===== src/rtl/umips_lsu.sv =====
// umips_lsu: load/store unit between the umips execute stage and a word-addressed data RAM.
// Ports: clk_i/rst_ni clock and async active-low reset; req_i/ready_o request handshake with
// we_i, size_i, uns_i, addr_i, wdata_i; rdata_o/rvalid_o load result, done_o store commit,
// err_o rejected request; ram_we_o/ram_a_o/ram_wd_o/ram_rd_i RAM port (combinational read).
module umips_lsu #(
  parameter int ADDR_W = 14
) (
  input  logic        clk_i,
  input  logic        rst_ni,
  input  logic        req_i,
  output logic        ready_o,
  input  logic        we_i,
  input  logic [1:0]  size_i,
  input  logic        uns_i,
  input  logic [31:0] addr_i,
  input  logic [31:0] wdata_i,
  output logic [31:0] rdata_o,
  output logic        rvalid_o,
  output logic        done_o,
  output logic        err_o,
  output logic        ram_we_o,
  output logic [31:0] ram_a_o,
  output logic [31:0] ram_wd_o,
  input  logic [31:0] ram_rd_i
);
  typedef enum logic {IDLE, RMW_WR} state_e;
  state_e      state_q;
  logic [29:0] addr_q;
  logic [31:0] old_q, rdata_q;
  logic [15:0] wdata_q;
  logic [1:0]  lane_q;
  logic        half_q, rvalid_q, done_q, err_q;
  logic        rmw, acc, bad, ok, ld, word_st, sub_st;
  logic [7:0]  ld_b;
  logic [15:0] ld_h;
  logic [31:0] ld_val, mask, rep, merged;
  assign rmw     = state_q == RMW_WR;
  assign ready_o = !rmw;
  assign acc     = req_i && ready_o;
  assign bad     = size_i == 2'b11 || (size_i == 2'b01 && addr_i[0]) ||
                   (size_i == 2'b10 && |addr_i[1:0]) || |addr_i[31:ADDR_W];
  assign ok      = acc && !bad;
  assign ld      = ok && !we_i;
  assign word_st = ok && we_i && size_i == 2'b10;
  assign sub_st  = ok && we_i && size_i != 2'b10;
  assign ld_b    = ram_rd_i[{addr_i[1:0], 3'b000} +: 8];
  assign ld_h    = addr_i[1] ? ram_rd_i[31:16] : ram_rd_i[15:0];
  assign ld_val  = size_i == 2'b00 ? {{24{!uns_i && ld_b[7]}}, ld_b} :
                   size_i == 2'b01 ? {{16{!uns_i && ld_h[15]}}, ld_h} : ram_rd_i;
  // Only the target lanes take the new data; all other bits come from the captured old word.
  assign mask    = half_q ? 32'h0000_FFFF << {lane_q[1], 4'b0000} : 32'h0000_00FF << {lane_q, 3'b000};
  assign rep     = half_q ? {2{wdata_q}} : {4{wdata_q[7:0]}};
  assign merged  = (old_q & ~mask) | (rep & mask);
  // Gating with rst_ni drops the write the moment reset asserts, even mid-RMW.
  assign ram_we_o = rst_ni && (rmw || word_st);
  assign ram_a_o  = rmw ? {addr_q, 2'b00} : {addr_i[31:2], 2'b00};
  assign ram_wd_o = rmw ? merged : wdata_i;
  assign rdata_o  = rdata_q;
  assign rvalid_o = rvalid_q;
  assign done_o   = done_q;
  assign err_o    = err_q;
  always_ff @(posedge clk_i or negedge rst_ni) begin
    if (!rst_ni) begin
      state_q  <= IDLE;
      addr_q   <= '0;
      old_q    <= '0;
      wdata_q  <= '0;
      lane_q   <= '0;
      half_q   <= 1'b0;
      rdata_q  <= '0;
      rvalid_q <= 1'b0;
      done_q   <= 1'b0;
      err_q    <= 1'b0;
    end else begin
      state_q  <= sub_st ? RMW_WR : IDLE;
      rvalid_q <= ld;
      err_q    <= acc && bad;
      done_q   <= word_st || rmw;
      if (ld) rdata_q <= ld_val;
      if (sub_st) begin
        addr_q  <= addr_i[31:2];
        old_q   <= ram_rd_i;
        wdata_q <= wdata_i[15:0];
        lane_q  <= addr_i[1:0];
        half_q  <= size_i[0];
      end
    end
  end
endmodule


===== config.mk =====
export PLATFORM = asap7
export DESIGN_NAME = umips_lsu
export DESIGN_NICKNAME = d
export VERILOG_FILES = /design/src/rtl/umips_lsu.sv
export SDC_FILE = /design/constraint.sdc
export NUM_CORES = 1
export LEC_CHECK = 0
export ABC_AREA = 0
export BUFFER_PORTS_ARGS = -buffer_cell BUFx2_ASAP7_75t_R
export CAP_MARGIN = 10
export CORE_MARGIN = 3
export CORE_UTILIZATION = 56
export CORNER = BC
export CTS_BUF_LIST = BUFx4_ASAP7_75t_R
export CTS_CLUSTER_DIAMETER = 30
export DETAILED_ROUTE_END_ITERATION = 16
export GPL_TIMING_DRIVEN = 0
export PLACE_DENSITY = 0.82
export SYNTH_ARGS = -nofsm -noshare
export SYNTH_HDL_FRONTEND = slang
export SYNTH_SLANG_ARGS = --single-unit

===== constraint.sdc =====
# times in ps, capacitances in fF
create_clock -name clk_i -period 400 [get_ports clk_i]
set_input_delay 120 -clock clk_i [delete_from_list [all_inputs] [get_ports clk_i]]
set_output_delay 120 -clock clk_i [all_outputs]
set_load 0.5 [all_outputs]

==> reports/qor.txt, run 1 <==
layout filler cell count -> 1,016
Worst R2R Setup Slack -> 169 ps
Final setup violation count -> 0
vias per inst -> 7.05
quantity of hold-fixing buffers added after cts -> 0
unrepaired setup endpoints after global routing -> false
Tightest Pin Transition -> 116 ps
Area growth, synth to finish -> 25.6%
crit path kind -> input pin to output pin
HP Class -> flip-flop to flip-flop
worst rel slew slack -> 0.638
GRT Overall Usage -> 0.0917
initial core utilization -> 0.572
violation count after the first detailed-route iteration -> 205
H-Tree Level Count -> 4
Die Span Y -> 19.5 µm
Num Clock Sinks -> 117
layout cell share with drive strength beyond 1 -> 0.446
ant diodes -> 0
Hold Path End -> rdata_o[28]$_DFFE_PN0P_
setup ws final -> 6.78 ps
nets@finish -> 1,201
vias in the first global route -> 7,831
Worst IR Drop VDD -> 2.22 mV
Max Cap Viol -> 0
Place WS -> 2.08 ps
Post-synth top flop -> DFFASRHQNx1
I/O pin total -> 204
clock root cell -> BUFx4
Period minus WS final -> 393 ps
area leader, netlist -> DFFASRHQNx1
hold wc startpoint -> rdata_o[28]$_DFFE_PN0P_
Rows -> 49
Setup TNS -> 0 ps
routed via count -> 8,521
status -> finished clean
first-pass GRT wire length -> 4.41 mm
register area -> 44.4 µm²
crit-path max FO -> 4
gpl congestion -> 0.587
Crit. End Element -> output pin
Max Root-Sink Buffers -> 2
maximum number of pins on one net before global-route repair -> 62
GRT Residual Overflow -> 0
asr flop ratio synth -> 1.00
routed wire length -> 2.97 mm
Residual DRC -> 0
Worst R2R Start -> rmw$_DFF_PN0_
WL per Instance -> 2.46 µm
Setup crit start kind -> input pin
area of the multi-input gates -> 49.3 µm²
Synth Register Bits -> 117
Crit Reg-Reg Endpoint -> wdata_q[11]$_DFFE_PN0P_
Pleak -> 79.2 nW
cts bufs inserted -> 17
hpwl dp -> 2.43 mm
CTS tree -> built
clk slew on worst S/H paths -> 17 ps
CP arrival -> 273 ps
1st-pass router iterations -> 4
worst r2r path cells -> 9
# port buffers -> 199
most frequent cell after synthesis -> DFFASRHQNx1
Synth area leaders -> DFFASRHQNx1 44%, OA21x2 10%, AO21x1 7.6%, NAND2x1 7.6%, NOR2x1 5.8%
Seq/Total Area, Yosys -> 0.436
DIE WIDTH -> 19.5 µm
Avg Cell Area, Syn -> 0.134 µm²
max-slew violations -> 0
clock latency on the worst-skew pair -> 54 ps
Worst EP required -> 280 ps
Mapped Cells -> 760
Total Die Area -> 379 µm²
synth warn -> 1
Yosys top cell area share -> 0.436
core region area -> 178 µm²
final antenna-violating net count -> 0
Max Fclk -> 2.54 GHz
total power -> 0.767 mW
hold depth -> 1
final hold violations -> 0
most frequent cells after synthesis -> 117 x DFFASRHQNx1, 101 x OA21x2, 88 x AO21x1, 88 x NAND2x1, 72 x INVx1
mapped cell area -> 102 µm²
Final Skew -> 3.24 ps
Period Utilization, post-route -> 0.983
synth unique cells -> 25
Cell Pwr Density -> 6010 nW/µm²
-- per-layer routing --
layer / GRT usage / wire length, µm / up-vias
M1: - / - / 3106
M2: 0.181 / 927 / 4511
M3: 0.169 / 1300 / 746
M4: 0.0487 / 454 / 158
M5: 0.0540 / 287 / 0
M6: 0 / 0 / 0
M7: 0 / 0 / -
-- metrics by stage --
stage	std cells	cell area, µm²	hold slack, ps	util
6_report	1209	128	39.6	0.718
3_3_place_gp	1174	124	38.9	0.698
5_1_grt	1209	128	40.3	0.718
4_1_cts	1208	128	39.6	0.717
3_5_place_dp	1176	125	39.4	0.702
2_1_floorplan	877	107	38.0	-
-- critical path: stages --
cell and delay [ps]:
BUFx2 12, OR4x1 26, OR4x2 36, OR5x1 35
NAND2x1 12, AND2x2 18, BUFx2 13
-- power by group --
| part | total, mW | switching [mW] | internal [mW] |
|---|---|---|---|
| sequential | 0.352 | 0.0000609 | 0.352 |
| clock | 0.293 | 0.169 | 0.124 |
| combinational | 0.122 | 0.0621 | 0.0596 |
-- layout make-up --
type                            instances  share of cell area
Multi-Input combinational cell        508               0.386
Sequential cell                       117               0.347
Timing Repair Buffer                  202               0.119
Tie cell                              119              0.0407
Buffer                                 60              0.0377
Inverter                               73              0.0251
Tap cell                               98              0.0224
Clock buffer                           19              0.0152
Clock inverter                         13             0.00651
-- state kept, by name (all words and copies together), names as in the netlist --
name,count
addr_q,30
done_o,1
err_o,1
half_q,1
lane_q,2
old_q,32
rdata_o,32
rmw,1
rvalid_o,1
wdata_q,16
-- layout by cell type, fill, tap and decap left out, types with 3 or more instances in the layout --
| master | Yosys | final |
|---|---|---|
| OR4x1 | 8 | 7 |
| INVx2 | 1 | 10 |
| NAND2x1 | 88 | 88 |
| DFFASRHQNx1 | 117 | 117 |
| BUFx4 | 0 | 19 |
| OA211x2 | 42 | 42 |
| INVx3 | 0 | 3 |
| AO22x1 | 7 | 7 |
| BUFx3 | 12 | 14 |
| OR5x1 | 3 | 3 |
| INVx1 | 72 | 72 |
| AO21x1 | 88 | 88 |
| AND2x2 | 35 | 35 |
| NOR2x1 | 67 | 67 |
| BUFx2 | 46 | 244 |
| AOI21x1 | 17 | 17 |
| AO221x1 | 15 | 15 |
| TIEHIx1 | 1 | 117 |
| OR3x1 | 11 | 11 |
| OA21x2 | 101 | 101 |
| OR2x2 | 22 | 22 |
-- how the worst max path moves through the flow --
stage,to,slack (ps),start,cells after the start
global route,ram_we_o,2,addr_i[23],7
finish,ram_we_o,7,addr_i[22],7
floorplan,ram_we_o,37,addr_i[1],6
global placement,ram_we_o,-66,rst_ni,3
detailed placement,ram_we_o,2,addr_i[27],7
CTS,ram_we_o,2,addr_i[27],7
-- logic make-up after synthesis --
kind of cell | share of synthesized area
AOI/OAI and AO/OA | 0.280
and+or+nand+nor | 0.204
buffers and inverters | 0.0788
DFF | 0.436
other | 0.000860
-- repair_timing --
| action | in CTS | in global routing |
|---|---|---|
| setup buffers | 0 | 1 |
| setup endpoints to repair | 0 | 1 |
| gates resized for setup | 0 | 1 |
No activity file was read; power rests on OpenSTA's default activity.
==> run 2: changes to the inputs <==
--- a/config.mk
+++ b/config.mk
@@ -8,7 +8,6 @@
 export ABC_AREA = 0
 export BUFFER_PORTS_ARGS = -buffer_cell BUFx2_ASAP7_75t_R
 export CAP_MARGIN = 10
-export CORE_MARGIN = 3
 export CORE_UTILIZATION = 56
 export CORNER = BC
 export CTS_BUF_LIST = BUFx4_ASAP7_75t_R
==> run 2 against run 1 <==
Die area decreased by 37%. Highest routed layer unchanged. Non-clock buffer count stayed put. Critical endpoint unchanged. Clock power increased by 3%. Combinational power about the same. Wire length decreased by 15%. Total power grew 1.1%. Critical path type unchanged. Clock skew shrank 0.61 ps. Via count is 0.67% lower. Global-route usage is 3.6 points higher.
==> reports/qor.txt, run 2 (synthesis gave the netlist of run 1 again) <==
status -> finished clean
Period minus WS final -> 395 ps (+2.22 ps)
Total Die Area -> 240 µm² (-37%)
final hold violations -> 0 (unchanged)
I/O pin total -> 204 (unchanged)
initial core utilization -> 0.572 (unchanged)
vias per inst -> 7.00 (-0.67%)
nets@finish -> 1,201 (unchanged)
# port buffers -> 199 (unchanged)
layout cell share with drive strength beyond 1 -> 0.446 (unchanged)
Max Cap Viol -> 0 (unchanged)
violation count after the first detailed-route iteration -> 221 (+7.8%)
Pleak -> 79.3 nW (+0.13%)
Max Root-Sink Buffers -> 2 (unchanged)
Residual DRC -> 0 (unchanged)
Worst EP required -> 280 ps (about the same)
Setup TNS -> 0 ps (unchanged)
Comb power frac -> 0.156 (-0.003)
total power -> 0.775 mW (+1.1%)
layout filler cell count -> 1,043 (+2.7%)
area of the multi-input gates -> 49.3 µm² (unchanged)
max-slew violations -> 0 (unchanged)
H-Tree Level Count -> 4 (unchanged)
Period Utilization, post-route -> 0.989 (+0.00556)
count of non-filler cells in the finished layout -> 1,209 (unchanged)
WL per Instance -> 2.09 µm (-15%)
switching share of total power -> 0.295 (-0.00624)
DR WL M4 -> 319 µm (-30%)
most frequent cells in the layout -> 244 x BUFx2, 117 x DFFASRHQNx1, 117 x TIEHIx1
ant diodes -> 0 (unchanged)
routed wire length -> 2.53 mm (-15%)
cts bufs inserted -> 17 (unchanged)
Tightest Pin Transition -> 141 ps (+25.4 ps)
wire length on M2 -> 869 µm (-6.3%)
CTS tree -> built
Cell Pwr Density -> 6060 nW/µm² (+0.98%)
final antenna-violating net count -> 0 (unchanged)
commonest non-fill, non-tap cell in the layout -> BUFx2
Setup crit start kind -> input pin
register area -> 44.4 µm² (unchanged)
Num Clock Sinks -> 117 (unchanged)
core region area -> 178 µm² (unchanged)
P_sw -> 0.228 mW (-1.0%)
Worst IR Drop VDD -> 2.00 mV (-9.9%)
Max Fclk -> 2.53 GHz (-0.56%)
Die Span Y -> 15.5 µm (-21%)
first-pass GRT wire length -> 3.90 mm (-12%)
crit-path max FO -> 5 (+1)
Crit. End Element -> output pin
register share of total power -> 0.455 (-0.004)
maximum number of pins on one net before global-route repair -> 63 (+1.6%)
Hold Worst Slack -> 39.4 ps (-0.170 ps)
Area growth, synth to finish -> 25.7% (about the same)
M3 WL -> 1.17 mm (-10%)
Design Area, Final -> 128 µm² (about the same)
HP Class -> flip-flop to flip-flop
clock share of power -> 0.389 (+0.007)
gpl congestion -> 0.633 (+7.9%)
unrepaired setup endpoints after global routing -> false
placed cells -> 1,176 (unchanged)
Area after DPL -> 125 µm² (unchanged)
worst rel slew slack -> 0.559 (-0.0793)
GRT Residual Overflow -> 0 (unchanged)
internal cell power -> 0.547 mW (+2.0%)
crit path kind -> input pin to output pin
Final setup violation count -> 0 (unchanged)
Rows -> 49 (unchanged)
DIE WIDTH -> 15.5 µm (-21%)
1st-pass router iterations -> 4 (unchanged)
routed via count -> 8,464 (-0.67%)
Final Skew -> 2.63 ps (-0.612 ps)
clock latency on the worst-skew pair -> 53 ps (about the same)
vias in the first global route -> 7,688 (-1.8%)
GRT Overall Usage -> 0.128 (+0.0359)
clock root cell -> BUFx4
CP arrival -> 275 ps (+2 ps)
hpwl dp -> 1.99 mm (-18%)
clk slew on worst S/H paths -> 17 ps (about the same)
-- run 2: changes by cell type in the layout (fill, tap and decap cells not counted), sizes merged --
| cell | previous run | this run |
|---|---|---|
| BUF | 281 | 283 |
| INV | 86 | 84 |
-- run 2: final cells by class --
type,instances,share of cell area
clock inverter,11,0.00570
sequential,117,0.347
tie,119,0.0407
inverter,73,0.0251
buffer,60,0.0376
clock buffer,21,0.0168
timing repair buffer,202,0.119
tap,98,0.0224
multi-input combinational,508,0.385
-- run 2: critical path, stage by stage --
cell and delay (ps):
BUFx2 12, OR4x1 27, OR4x2 37, OR5x1 35, NAND2x1 12, AND2x2 18
BUFx2 13
-- run 2: worst paths after layout --
path | start | to | slack, ps | depth (start not counted)
max in group asynchronous | rst_ni | addr_q[5]$_DFFE_PN0P_ | 252 | 3
hold / removal | rdata_o[28]$_DFFE_PN0P_ | rdata_o[28]$_DFFE_PN0P_ | 39 | 1
hold reg to reg | rdata_o[28]$_DFFE_PN0P_ | rdata_o[28]$_DFFE_PN0P_ | 39 | 1
setup reg to reg | rmw$_DFF_PN0_ | wdata_q[13]$_DFFE_PN0P_ | 169 | 9
setup / recovery | addr_i[27] | ram_we_o | 5 | 7
min in group asynchronous | rst_ni | rdata_o[29]$_DFFE_PN0P_ | 55 | 1
-- run 2: power groups by stage --
stage                     sequential, mW  combinational (mW)  clock, mW
after floorplan                    0.362              0.0582          0
after global placement             0.365               0.116          0
after detailed placement           0.362               0.119          0
after CTS                          0.352               0.120      0.303
after global routing               0.352               0.127      0.316
final                              0.353               0.121      0.302
-- run 2: metrics by stage --
| step | setup slack (ps) | utilization |
|---|---|---|
| floorplan | 36.8 | - |
| global placement | -53.3 | 0.698 |
| detailed placement | 2.69 | 0.702 |
| CTS | 1.73 | 0.718 |
| global route | 2.24 | 0.719 |
| finish | 4.55 | 0.719 |
-- run 2: what timing repair did --
action	4_1_cts	5_1_grt
hold buffers	0	0
setup endpoints to repair	0	1
setup buffers	0	1
resized for setup	0	1
-- run 2: metal layers --
metal / part of all wire / track usage
M2: 0.34 / 0.290
M3: 0.46 / 0.243
M4: 0.13 / 0.0385
M5: 0.067 / 0.0590
M6: 0 / 0
M7: 0 / 0
